`config.mk`:
```
export PLATFORM = ihp-sg13g2
export DESIGN_NAME = sram_arbiter
export DESIGN_NICKNAME = d
export VERILOG_FILES = /design/src/rtl/sram_arb_pkg.sv /design/src/rtl/sram_arb_rd_tag.sv /design/src/rtl/sram_arbiter.sv
export SDC_FILE = /design/constraint.sdc
export NUM_CORES = 1
export LEC_CHECK = 0
export ABC_AREA = 1
export BUFFER_PORTS_ARGS = -buffer_cell sg13g2_buf_4
export CAP_MARGIN = 0
export CORE_MARGIN = 22
export CORE_UTILIZATION = 30
export CTS_CLUSTER_SIZE = 4
export DETAILED_ROUTE_END_ITERATION = 8
export MAX_ROUTING_LAYER = Metal4
export PLACE_DENSITY = 0.7
export SYNTH_ARGS = -nofsm -noshare
export SYNTH_HDL_FRONTEND = slang
export SYNTH_SLANG_ARGS = --single-unit
```
`constraint.sdc`:
```
create_clock -name clk -period 2.4 [get_ports clk]
set_input_delay 0 -clock clk [delete_from_list [all_inputs] [get_ports clk]]
set_output_delay 0 -clock clk [all_outputs]
set_load 0.03 [all_outputs]
```
`src/rtl/sram_arb_pkg.sv`:
```
// Shared types and defaults for the two-port SRAM arbiter.
package sram_arb_pkg;

   localparam int ADDR_W_DEF    = 6;
   localparam int DATA_W_DEF    = 32;
   localparam int MAX_BURST_DEF = 16;

   // Port indices: port 0 is the Wishbone side, port 1 the FIFO side.
   localparam logic PORT0 = 1'b0;
   localparam logic PORT1 = 1'b1;

   typedef enum logic [1:0] {
      IDLE = 2'd0,
      OWN0 = 2'd1,
      OWN1 = 2'd2
   } arb_state_e;

   // Ownership state that corresponds to granting the given port.
   function automatic arb_state_e own_state(input logic port);
      return port ? OWN1 : OWN0;
   endfunction

endpackage

```
`src/rtl/sram_arb_rd_tag.sv`:
```
// One-cycle read-return pipeline: remembers that a read beat was accepted
// and which port issued it, so the SRAM's registered data is steered back
// to that port even if ownership has already moved on.
module sram_arb_rd_tag
   import sram_arb_pkg::*;
(
   input  logic       clk,
   input  logic       reset,
   input  logic       rd_fire,
   input  logic       rd_owner,
   output logic [1:0] rs_valid
);

   logic pend;
   logic tag;

   // Capture the read fire and its owner for exactly one cycle.
   always_ff @(posedge clk or negedge reset) begin
      if (!reset) begin
         pend <= 1'b0;
         tag  <= PORT0;
      end else begin
         // NOTE: non-blocking assignments keep every flop sampling pre-edge values.
         pend <= rd_fire;
         tag  <= rd_owner;
      end
   end

   // Decode the pending tag into a one-hot per-port valid.
   always_comb begin
      // NOTE: assigning a default first guarantees no latch is inferred.
      rs_valid = '0;
      if (pend) rs_valid[tag] = 1'b1;
   end

endmodule

```
`src/rtl/sram_arbiter.sv`:
```
// Two-port burst arbiter in front of a single-port SRAM with a
// one-cycle registered read. Ports alternate on ties; a grant is held until
// the owner's last beat or MAX_BURST beats, whichever comes first.
module sram_arbiter
   import sram_arb_pkg::*;
#(
   parameter int ADDR_W    = ADDR_W_DEF,
   parameter int DATA_W    = DATA_W_DEF,
   parameter int MAX_BURST = MAX_BURST_DEF
) (
   input  logic                   clk,
   input  logic                   reset,
   input  logic [1:0]             rq_valid,
   input  logic [1:0][ADDR_W-1:0] rq_adr,
   input  logic [1:0]             rq_we,
   input  logic [1:0][DATA_W-1:0] rq_datwr,
   input  logic [1:0]             rq_last,
   output logic [1:0]             rq_ready,
   output logic [1:0]             rs_valid,
   output logic [DATA_W-1:0]      rs_datrd,
   output logic [ADDR_W-1:0]      sram_adr,
   output logic [DATA_W-1:0]      sram_dat_w,
   output logic                   sram_we,
   input  logic [DATA_W-1:0]      sram_dat_r
);

   localparam int CNT_W = $clog2(MAX_BURST + 1);

   arb_state_e        state, state_nx;
   logic              last_srv, last_srv_nx;
   logic [CNT_W-1:0]  cnt, cnt_nx;
   logic              arm;
   logic              owner;
   logic              accept;
   logic              rel;
   logic [ADDR_W-1:0] adr_q;
   logic [DATA_W-1:0] dat_q;

   assign owner  = (state == OWN1);
   assign accept = |(rq_valid & rq_ready);
   assign rel    = accept & (rq_last[owner] | (cnt == CNT_W'(MAX_BURST - 1)));

   // SRAM request passes straight through on accept, otherwise holds.
   assign sram_adr   = accept ? rq_adr[owner]   : adr_q;
   assign sram_dat_w = accept ? rq_datwr[owner] : dat_q;
   assign sram_we    = accept & rq_we[owner];
   assign rs_datrd   = sram_dat_r;

   // Ready is a pure decode of the ownership state.
   always_comb begin
      rq_ready = '0;
      if (state == OWN0) rq_ready[PORT0] = 1'b1;
      if (state == OWN1) rq_ready[PORT1] = 1'b1;
   end

   // Next-state, last-served pointer and beat counter.
   always_comb begin
      state_nx    = state;
      last_srv_nx = last_srv;
      cnt_nx      = cnt;
      case (state)
         IDLE: begin
            // arm delays the first grant to the second edge after reset.
            if (arm) begin
               cnt_nx = '0;
               if (rq_valid == 2'b11)  state_nx = own_state(!last_srv);
               else if (rq_valid[0])   state_nx = OWN0;
               else if (rq_valid[1])   state_nx = OWN1;
            end
         end
         OWN0, OWN1: begin
            if (accept) cnt_nx = cnt + CNT_W'(1);
            if (rel) begin
               last_srv_nx = owner;
               cnt_nx      = '0;
               state_nx    = rq_valid[!owner] ? own_state(!owner) : IDLE;
            end
         end
         default: state_nx = IDLE;
      endcase
   end

   // Arbitration state, counter and held SRAM request registers.
   always_ff @(posedge clk or negedge reset) begin
      if (!reset) begin
         state    <= IDLE;
         last_srv <= PORT1;
         cnt      <= '0;
         arm      <= 1'b0;
         adr_q    <= '0;
         dat_q    <= '0;
      end else begin
         state    <= state_nx;
         last_srv <= last_srv_nx;
         cnt      <= cnt_nx;
         arm      <= 1'b1;
         if (accept) begin
            adr_q <= rq_adr[owner];
            dat_q <= rq_datwr[owner];
         end
      end
   end

   sram_arb_rd_tag u_rd_tag (
      .clk      (clk),
      .reset    (reset),
      .rd_fire  (accept & ~rq_we[owner]),
      .rd_owner (owner),
      .rs_valid (rs_valid)
   );

endmodule

```
* Word level (Yosys, flattened, before mapping)
Index checks and enable logic that the tools add are counted.
** Storage, ports and cells
- Register bits after elaboration :: 49
- Input bits :: 116
- Logic and storage cells :: 66
- Output and inout port bits :: 75
** Cells by class
- Equality and inequality tests :: 8
- Add/subtract/negate cells :: 1
- $lt $le $gt $ge :: 4
- Reductions and logical operators :: 9
- Muxes and demuxes :: 30
- Bitwise operators :: 6
** Operators with widths (number)
- $mux W32 :: 3
- $mux W2 :: 9
- $mux W6 :: 3
- $mux W5 :: 3
- $pmux W5 S2 :: 1
- $mux W1 :: 9
- $lt A1 B2 Y1 const B :: 3
- $reduce_and A3 Y1 :: 2
- $add A5 B1 Y5 const B :: 1
- $eq A5 B4 Y1 const B :: 1
- $eq A2 B2 Y1 const B :: 2
- $ne A2 B2 Y1 const B :: 2
- $ne A4 B4 Y1 const B :: 1
- $pmux W2 S2 :: 1
- $reduce_or A2 Y1 :: 2
- $and A1 B1 Y1 :: 3
- $ne A3 B3 Y1 const B :: 1
- $and A2 B2 Y2 :: 1
- $eq A2 B1 Y1 const B :: 1
- $logic_not A2 Y1 :: 1
- $reduce_and A2 Y1 :: 1
- $reduce_bool A2 Y1 :: 1
- $demux W1 S1 :: 1
- $ge A1 B1 Y1 const B :: 1
- 4 further kinds :: 4

* Logic depth before layout (Yosys ltp)
Gate-level depths: netlist of the first run.
- Depth in word-level cells :: 7
- Depth in mapped cells :: 10
- Depth with buffers taken out :: 9

* Hierarchy
Synthesis of the first run repeated with hierarchy kept, for this count alone.
** Unflattened totals
- Cells, all modules :: 324
- Area total of the unflattened synthesis :: 4757.4 µm²
** Modules (own cells, without submodules)
- sram_arbiter :: area each 4623.1 µm², cells each 318, times used 1, seq. area each 2302.5 µm²
- sram_arb_rd_tag :: area each 134.3 µm², cells each 6, times used 1, seq. area each 98.0 µm²

* Worst setup path after synthesis of the first run
No wires, ideal clock.
- Path type :: reg-to-reg
- Start :: register state[0]
- End :: register dat_q[10]
- Library setup time :: 0.201 ns
- Cell stages (with the launch flop) :: 9
- Arrival :: 0.979 ns
- Buffers on the path :: 2
- Data required time :: 2.199 ns
- Slack :: 1.220 ns
- Cell sequence :: dfrbpq_1 > inv_2 > nor2_2 > nand2_2 > nand2_2 > buf_8 > buf_2 > nor2_1 > a21oi_1
** Between the ends
- Cells in the longest elaborated chain, start to end :: 5
- Elaborated cells between the ends (all ways) :: 9
- Classes of those cells :: eq/ne: 2; mux: 5; bitwise: 1; reduce/logical: 1
** RTL lines
- start: declaration :: line sram_arbiter.sv:29 : arb_state_e state, state_nx;
- start signal: assignment :: line sram_arbiter.sv:93 : state <= state_nx;
- $eq A2 B1 Y1 :: line sram_arbiter.sv:52 : if (state == OWN0) rq_ready[PORT0] = 1'b1;
- $mux W1 :: line sram_arbiter.sv:52
- named net rq_ready[0] :: line sram_arbiter.sv:18 : output logic [1:0] rq_ready,
- $and A2 B2 Y2 :: line sram_arbiter.sv:40 : assign accept = |(rq_valid & rq_ready);
- $reduce_or A2 Y1 :: line sram_arbiter.sv:40
- $mux W32
- named net sram_dat_w[10] :: line sram_arbiter.sv:22 : output logic [DATA_W-1:0] sram_dat_w,
- end signal: assignment :: line sram_arbiter.sv:99 : dat_q <= rq_datwr[owner];
- end: declaration :: line sram_arbiter.sv:37 : logic [DATA_W-1:0] dat_q;
The timed path passes the listed nets, and every way through them passes these cells. The select of a mux whose other input is x is not followed.
A chain may end at the register's enable or synchronous reset.

* Final worst setup path of the first run
- Start :: register state[1]
- End :: output port sram_dat_w[16]
** Between the ends
- Cells in the longest elaborated chain, start to end :: 5
- Elaborated cells between the ends (all ways) :: 9
- Classes of those cells :: eq/ne: 2; mux: 5; bitwise: 1; reduce/logical: 1
** RTL lines (line)
- $eq A2 B1 Y1 / $eq A2 B2 Y1 (equally long branches) :: sram_arbiter.sv:52, sram_arbiter.sv:39, sram_arbiter.sv:53
- $mux W1, on equally long branches :: sram_arbiter.sv:52, sram_arbiter.sv:53
- $and A2 B2 Y2 :: sram_arbiter.sv:40
- $reduce_or A2 Y1 :: sram_arbiter.sv:40
- $mux W32 *
- end: declaration :: sram_arbiter.sv:22
Mark *: on every way between the ends. The rest lies on a longest branch, timed or not. The select of a mux whose other input is x is not followed.

==> results of run 1 <==
## power breakdown
group	total (mW)	switching, mW	internal (mW)
logic	1.88	1.13	0.743
registers	1.66	0.0751	1.58
clock network	0.333	0.186	0.147
## what timing repair did
item                                    CTS  global route
hold buffers                              2             0
hold endpoints to repair                  6             0
endpoints found under the setup margin    0             0
## state kept, by name, summed over array words and instances (netlist names)
register	cells
dat_q	32
adr_q	6
cnt	5
state	2
arm	1
last_srv	1
u_rd_tag.pend	1
u_rd_tag.tag	1
## per-layer routing
metal | vias to the layer above | GRT usage | routed length [um]
Metal1 | 1299 | - | -
Metal2 | 1035 | 0.1416 | 6890
Metal3 | 42 | 0.07576 | 4287
Metal4 | 0 | 0.002215 | 178
Metal5 | - | - | 0
## cell type report
type	instances	area (um2)
clock buffers	9	130.6
clock inverters	7	38.10
fillers	974	9068
inverters	12	68.95
multi-input cells	210	1827
flip-flops and latches	49	2400
tie cells	1	7.258
repair buffers	159	2087
## synthesized netlist by cell type (all sizes together)
cell type	n	area [um2]
a21oi	40	368.3
nand3	3	27.22
tiehi	1	7.258
nand2b	39	353.8
nor2b	2	18.14
buf	51	439.1
and2	1	9.072
nand2	30	235.9
inv	12	68.95
dfrbpq	49	2400
xor2	2	29.03
xnor2	3	43.55
nor2	46	341.1
o21ai	43	390.1
nand4	1	10.89
## worst paths after layout
kind,end,cells past startpoint,slack (ns),startpoint
max reg2reg,dat_q[16],9,0.98,state[1]
max in group asynchronous,dat_q[9],5,1.40,reset
max,sram_dat_w[16],10,0.75,state[1]
min reg2reg,last_srv,2,0.30,last_srv
min,rs_datrd[17],0,0.00002,sram_dat_r[17]
min in group asynchronous,cnt[2],2,0.35,reset
## logic make-up after synthesis
group / Yosys count
DFF: 49
other: 1
AOI/OAI and AO/OA: 83
buffers and inverters: 63
xor gates and xnor gates: 5
and+or+nand+nor: 122
## stage by stage
| step | utilization | setup slack, ns |
|---|---|---|
| 3_5_place_dp | 0.4068 | 0.9890 |
| 4_1_cts | 0.4197 | 0.7145 |
| 5_1_grt | 0.4197 | 0.5612 |
| 2_1_floorplan | - | 1.220 |
| 6_report | 0.4197 | 0.7548 |
| 3_3_place_gp | 0.4068 | 1.053 |
==> run_results.csv, run 1 <==
group,metric,value,unit
power,peakVddDrop,6.486,mV
clocking,cts.clk_slew.worst_paths,0.05,ns
logic_synthesis,yosys_warnings,1,
logic_synthesis,synth_cell_types,22,
sta,finalCriticalPeriod,1.645,ns
sta,hold_violations,0,
grt,grtUsageTotal,0.07343,
die,tap_cells,0,
layout,antenna_cells,0,
die,num_io_pins,191,
sta,setup_viol,0,
hold_path,hp-class,"input port to output port",
detailed_routing,drt_iter0_drc,74,
sta,max_freq,0.6078,GHz
run_status,outcome,"finished, final reports clean",
sta,setup_tns,0,ns
layout,fin_area,6559,um2
clocking,cts_buffer_depth,2,
grt,grt_overflow,0,
detailed_routing,drc,0,
grt,grt_start_max_net_pins,9,
clocking,cts_buffers,9,
logic_synthesis,ys_ff_latch,49,
power,leakage,615.8,nW
logic_synthesis,yosysSeqAreaShare,0.5061,
clocking,cts_resized,0,
sta,slew_headroom,0.9018,
logic_synthesis,syn_area,4743,um2
logic_synthesis,yosys.area_share.simple,0.2100,
logic_synthesis,synthesis.instances,323,
die,placeableCoreArea,15630,um2
detailed_routing,final_antenna_net_count,0,
setup_path,critPathCaptureType,"output port",
placement,portBuffers,126,
layout,layout_commonest_cell,"buf_4",
grt,antenna_found_initial,0,
layout,drive_above_1_share,0.3244,
die,die_area,28810,um2
die,start_util,0.3035,
run,maxCapViolations,0,
grt,grt_pass1_vias,2515,
logic_synthesis,synth-xor-area-share,0.01530,
logic_synthesis,synth_compound_area_frac,0.1599,
sta,rsz0062_at_grt,"no",
detailed_routing,vias,2376,
setup_path,crit_arrival,1.65,ns
clocking,postCtsSetupBuffers,0,
layout,fin_nets,558,
sta,drv_fanout,0,
die,die_x,169.7,um
power,power_density,589.7,nW/um2
logic_synthesis,synthMuxAreaShare,0,
clocking,clk_latency,0.23,ns
setup_path,start_kind,"register",
sta,tightest_slew,0.2462,ns
clocking,cts_tree,"done",
die,die_h,169.7,um
placement,gp_congestion,0.6546,
logic_synthesis,syn-num-nets,439,
setup_path,cp_common_cell,"buf_1",
clocking,cts.sinks,49,
detailed_routing,vias_per_cell,5.315,
setup_path,crit_type,"register to output port",
setup_path,cp_cell_sequence,"inv_2 -> nor2_2 -> nand2_2 -> nand2_2 -> buf_1 -> buf_1 -> buf_1 -> nor2_1 -> a21oi_1 -> buf_4",
setup_path,crit_path_max_fanout,8,
sta,finalCritPeriodShare,0.6855,
logic_synthesis,synth_comb_area_leader,"simple AND/OR/NAND/NOR gates",
sta,skew,0.005061,ns
sta,whs,0.00002164,ns
die,fp-row-count,33,
layout,mostFrequentLayoutCells,"135 x buf_4, 49 x dfrbpq_1, 44 x nor2_1",
setup_path,worstPathRequired,2.40,ns
detailed_routing,firstDrtPassIters,4,
layout,layoutNonFillerInstCount,447,
placement,hpwl,9.677,mm
detailed_routing,wirelength,11.36,mm
sta,slew_viol_final,0,
setup_path,slowest_delay,0.23,ns
setup_path,cp_top_family,"buffers and inverters",
logic_synthesis,syn_area_per_cell,14.68,um2
setup_path,timing.critical_path.buf_inv,5,
placement,dpl.cell_count,429,
layout,syn2layout_area_growth,38.29,%
detailed_routing,wire_per_inst,25.40,um
placement,place_area,6358,um2
power,finalPower,3.868,mW
clocking,h-tree-depth,3,
clocking,root_buffer,"buf_4",
setup_path,cpMaxStageDelayCell,"dfrbpq_1",
grt,grt_first_pass_wirelength,17.04,mm
Note: power is estimated with default switching activity, not from simulation.
==> inputs of run 2 (changes only) <==
- PLACE_DENSITY: 0.7 -> 0.72
- clock period: 2.4 -> 1.35 ns (I/O delays scaled with it)
==> run 2 against run 1 <==
Register-to-register slack got worse by 0.69 ns. Final cell count rose by 4.7%. Hold slack barely moved. Critical path depth fell by 2.
==> run_results.csv, run 2 (synthesis gave the netlist of run 1 again) <==
group,metric,value,unit
setup_path,slowest_delay,0.24,ns
power,power_density,1039,nW/um2
detailed_routing,metal2Wirelength,7.607,mm
layout,largest_reg_flops,32,
die,start_util,0.3035,
sta,slew_viol_final,0,
detailed_routing,vias,2424,
setup_path,reg2reg_to,"cnt[1]",
layout,top_register,"dat_q",
clocking,cts_tree,"done",
setup_path,reg2regPathDepth,9,
setup_path,worstPathRequired,1.35,ns
die,placeableCoreArea,15630,um2
setup_path,reg2reg_slack,0.29,ns
power,peakVddDrop,16.31,mV
sta,hold_violations,0,
clocking,cts_buffer_depth,2,
layout,syn2layout_area_growth,47.17,%
clocking,cts_buffers,9,
clocking,root_buffer,"buf_4",
sta,whs,0.00002164,ns
layout,drive_above_1_share,0.3825,
layout,layout_commonest_cell,"buf_4",
sta,slew_headroom,0.8969,
setup_path,timing.rr.start,"state[1]",
layout,fillers,965,
setup_path,start_kind,"register",
layout,multi_input_area,1903,um2
die,die_h,169.7,um
die,die_area,28810,um2
power,leakage,593.5,nW
detailed_routing,firstDrtPassIters,4,
layout,top_regs,"dat_q (32), adr_q (6), cnt (5)",
sta,setup_viol,0,
clocking,clk_latency,0.24,ns
setup_path,cp_common_cell,"nand2_2",
setup_path,cpMaxStageDelayCell,"dfrbpq_1",
die,fp-row-count,33,
sta,setup_tns,0,ns
layout,regArea,2402,um2
detailed_routing,drt_iter0_drc,98,
sta,drv_fanout,0,
run_status,outcome,"finished, final reports clean",
grt,grtUsageTotal,0.08014,
die,num_io_pins,191,
detailed_routing,dr_wl_metal3,5.038,mm
setup_path,critPathCaptureType,"output port",
grt,grt_overflow,0,
sta,finalCriticalPeriod,1.276,ns
setup_path,crit_path_max_fanout,8,
sta,tightest_slew,0.2584,ns
grt,grt_start_max_net_pins,9,
detailed_routing,top_layer,"Metal4",
sta,skew,0.006162,ns
grt,grt_pass1_vias,2536,
layout,mostFrequentLayoutCells,"145 x buf_4, 48 x dfrbpq_1, 44 x nor2_1",
clocking,cts.clk_slew.worst_paths,0.05,ns
grt,antenna_found_initial,0,
detailed_routing,wl_metal4,144,um
detailed_routing,vias_per_cell,5.179,
grt,grt_first_pass_wirelength,18.10,mm
hold_path,hold_path_startpoint,"sram_dat_r[17]",
sta,rsz0062_at_grt,"yes",
die,tap_cells,0,
detailed_routing,wire_per_inst,27.33,um
hold_path,whs_endpoint,"rs_datrd[17]",
run,maxCapViolations,0,
die,die_x,169.7,um
layout,antenna_cells,0,
detailed_routing,final_antenna_net_count,0,
hold_path,worst_hold_path.num_cells,0,
placement,portBuffers,126,
placement,hpwl,10.54,mm
layout,fin_nets,579,
detailed_routing,drc,0,
clocking,cts.sinks,49,
sta,max_freq,0.7838,GHz
setup_path,cp_cell_sequence,"inv_2 -> nor2_2 -> nand2_2 -> nand2_2 -> buf_1 -> nor2_1 -> a21oi_1 -> buf_4",
clocking,h-tree-depth,3,
setup_path,crit_type,"register to output port",
sta,finalCritPeriodShare,0.9451,
setup_path,crit_arrival,1.28,ns
placement,gp_congestion,0.6915,
detailed_routing,wirelength,12.79,mm
hold_path,hp-class,"input port to output port",
run 2: cell count changes in the layout (fill, tap and decap cells not counted), sizes merged:
cell,delta
buf,+13
dlygate4sd3,+8
run 2: how the worst max path moves through the flow:
stage                endpoint  slack, ns  cells after the start     start
2_1_floorplan       dat_q[10]       0.17                      8  state[0]
3_3_place_gp        dat_q[21]       0.31                      8  state[1]
3_5_place_dp   sram_dat_w[21]       0.23                      9  state[1]
4_1_cts        sram_dat_w[18]      0.006                      9  state[0]
5_1_grt         sram_dat_w[4]      -0.03                      8  state[0]
6_report        sram_dat_w[4]       0.07                      8  state[1]
run 2: what timing repair did:
item | CTS | global route
hold buffers | 4 | 6
setup buffers | 1 | 3
resized for setup | 3 | 31
cloned | 0 | 0
hold endpoints to repair | 4 | 6
endpoints found under the setup margin | 9 | 38
pin swaps | 1 | 2
run 2: per-layer routing:
metal	track usage	vias to the layer above
Metal1	-	1339
Metal2	0.1532	1054
Metal3	0.08536	31
Metal4	0.0003165	0
Metal5	-	-
run 2: layout make-up:
type	instances	area share
sequential	49	0.3442
clock inverter	7	0.005459
timing repair buffer	180	0.3481
inverter	12	0.009878
clock buffer	9	0.01872
tie	1	0.001040
multi-input combinational	210	0.2727
run 2: critical path: cells and delay by family (launching register included):
family / cells / cell delay, ns
buf+inv: 3 / 0.38
compound gates: 1 / 0.13
flops: 1 / 0.24
simple gates: 4 / 0.29
run 2: report_power, final:
group	switching, mW	internal (mW)	total, mW
logic	2.14	1.55	3.70
registers	0.136	2.82	2.95
clock network	0.339	0.262	0.601
total	2.62	4.63	7.25
run 2: per-stage QoR:
step	std cells	setup WS [ns]	utilization	cell area, um2	total power, mW
floorplan	323	0.1699	-	4743	4.990
global placement	438	0.3114	0.4145	6477	6.405
detailed placement	438	0.2300	0.4145	6477	6.486
CTS	459	0.006048	0.4303	6724	7.120
global route	468	-0.03004	0.4467	6980	7.668
finish	468	0.07411	0.4467	6980	7.249
==> inputs of run 3 (changes only) <==
- HOLD_SLACK_MARGIN: default -> 0.05
==> run 3 against run 2 <==
Clock-buffer cell count unchanged. Sequential share of layout area shrank 6.2 points. First-iteration DRC count is 53% higher. Critical endpoint is now sram_dat_w[10]. Largest cell class unchanged. Highest routed layer unchanged.
==> run_results.csv, run 3 (synthesis gave the netlist of run 1 again) <==
group,metric,value,unit
run_status,outcome,"finished, final reports clean",
placement,gp_congestion,0.6915,
setup_path,crit_path_max_fanout,7,
sta,drv_fanout,0,
layout,antenna_cells,0,
sta,slew_viol_final,0,
setup_path,cp_cell_sequence,"inv_2 -> nor2_2 -> nand2_2 -> nand2_2 -> buf_4 -> buf_4 -> nor2_1 -> a21oi_1 -> buf_4",
grt,antenna_found_initial,0,
setup_path,critPathCaptureType,"output port",
layout,fin_nets,673,
detailed_routing,top_layer,"Metal4",
clocking,cts_buffers,9,
detailed_routing,vias_per_cell,5.137,
layout,top_regs,"dat_q (32), adr_q (6), cnt (5)",
sta,rsz0062_at_grt,"yes",
die,die_area,28810,um2
sta,whs,0.06033,ns
layout,mostFrequentLayoutCells,"145 x buf_4, 104 x dlygate4sd3_1, 48 x dfrbpq_1",
setup_path,cpMaxStageDelayCell,"dfrbpq_1",
setup_path,worstPathRequired,1.35,ns
detailed_routing,firstDrtPassIters,4,
layout,drive_above_1_share,0.3203,
setup_path,reg2regPathDepth,9,
power,pwr-share-comb,0.527,
setup_path,crit_start,"state[1]",
hold_path,hold_path_startpoint,"rq_datwr[11]",
power,power.switching,2.717,mW
setup_path,reg2reg_slack,0.28,ns
sta,hold_violations,0,
power,p_int,4.780,mW
sta,skew,0.006488,ns
layout,syn2layout_area_growth,79.57,%
sta,layout_setup_ws,0.08684,ns
setup_path,timing.rr.start,"state[1]",
setup_path,cp_top_family,"buffers and inverters",
sta,setup_viol,0,
setup_path,start_kind,"register",
layout,fillers,847,
detailed_routing,vias,2887,
detailed_routing,dr_wl_metal3,5.777,mm
die,fp-row-count,33,
grt,grt_overflow,0,
hold_path,worst_hold_path.num_cells,4,
die,die_h,169.7,um
clocking,clk_latency,0.24,ns
sta,finalCriticalPeriod,1.263,ns
grt,grt_start_max_net_pins,9,
die,start_util,0.3035,
placement,portBuffers,126,
sta,max_freq,0.7917,GHz
placement,dp_slack,0.2300,ns
setup_path,slowest_delay,0.24,ns
power,power_density,880.3,nW/um2
clocking,cts.sinks,49,
hold_path,whs_endpoint,"dat_q[11]",
setup_path,crit_arrival,1.26,ns
grt,grt_first_pass_wirelength,22.31,mm
hold_path,hp-class,"input port to register",
power,peakVddDrop,11.26,mV
die,placeableCoreArea,15630,um2
die,tap_cells,0,
setup_path,cp_common_cell,"buf_4",
sta,finalCritPeriodShare,0.9357,
run,maxCapViolations,0,
setup_path,timing.critical_path.buf_inv,4,
layout,largest_reg_flops,32,
sta,slew_headroom,0.8988,
clocking,h-tree-depth,3,
setup_path,crit_type,"register to output port",
die,die_x,169.7,um
detailed_routing,wl_metal4,419,um
power,pwr-share-clk,0.080,
clocking,cts_tree,"done",
power,leakage,534.2,nW
clocking,cts.clk_slew.worst_paths,0.05,ns
clocking,root_buffer,"buf_4",
power,seqPwrFrac,0.394,
detailed_routing,metal2Wirelength,9.507,mm
detailed_routing,drt_iter0_drc,150,
die,num_io_pins,191,
layout,layout_commonest_cell,"buf_4",
grt,grt_pass1_vias,2951,
detailed_routing,wire_per_inst,27.94,um
setup_path,reg2reg_to,"cnt[1]",
power,swShare,0.3624,
detailed_routing,final_antenna_net_count,0,
layout,top_register,"dat_q",
detailed_routing,wirelength,15.70,mm
grt,grtUsageTotal,0.09949,
detailed_routing,drc,0,
sta,tightest_slew,0.2538,ns
placement,hpwl,10.54,mm
clocking,cts_buffer_depth,2,
[run 3: worst max-delay path by stage]
| stage | cells after the start | endpoint |
|---|---|---|
| after floorplan | 8 | dat_q[10] |
| after global placement | 8 | dat_q[21] |
| after detailed placement | 9 | sram_dat_w[21] |
| after CTS | 9 | sram_dat_w[18] |
| after global routing | 9 | sram_dat_w[21] |
| final | 9 | sram_dat_w[10] |
[run 3: final cells by class]
class	instances	area, um2	share of cell area
repair buffers	274	3966	0.4657
flip-flops and latches	49	2402	0.2821
multi-input cells	210	1903	0.2235
clock buffers	9	130.6	0.01534
inverters	12	68.95	0.008095
clock inverters	7	38.10	0.004474
tie cells	1	7.258	0.0008522
[run 3: what timing repair did]
item	4_1_cts	5_1_grt
pin swaps	1	2
setup endpoints to repair	9	38
hold buffers	101	3
setup buffers	1	3
resized for setup	3	32
hold endpoints to repair	72	3
[run 3: worst reg2reg max path, stage delays in order, from the launching register on]
cell and delay [ns]:
dfrbpq_1 0.24, inv_2 0.06, nor2_2 0.09, buf_1 0.14, nand2_1 0.07, nand2_1 0.04
nand2_1 0.05, nand2_2 0.08, a21oi_2 0.10, nor2_1 0.08
[run 3: per-stage QoR]
step / util / std cells / total power [mW] / TNS (ns) / cell area (um2)
after global placement: 0.4145 / 438 / 6.405 / 0 / 6477
after detailed placement: 0.4145 / 438 / 6.486 / 0 / 6477
after floorplan: - / 323 / 4.990 / 0 / 4743
final: 0.5450 / 562 / 7.497 / 0 / 8517
after global routing: 0.5450 / 562 / 7.916 / -0.07581 / 8517
after CTS: 0.5316 / 556 / 7.349 / 0 / 8308
[run 3: power groups by stage]
stage               Sequential (mW)  Combinational [mW]  Clock [mW]
floorplan                      2.94                2.05           0
global placement               2.96                3.44           0
detailed placement             2.98                3.51           0
CTS                            2.95                3.78       0.625
global route                   2.98                4.26       0.679
finish                         2.95                3.95       0.598
[run 3: metal layers]
| layer | vias up | global-route usage |
|---|---|---|
| Metal5 | - | - |
| Metal3 | 65 | 0.09798 |
| Metal2 | 1295 | 0.2003 |
| Metal1 | 1527 | - |
| Metal4 | 0 | 0.0006329 |
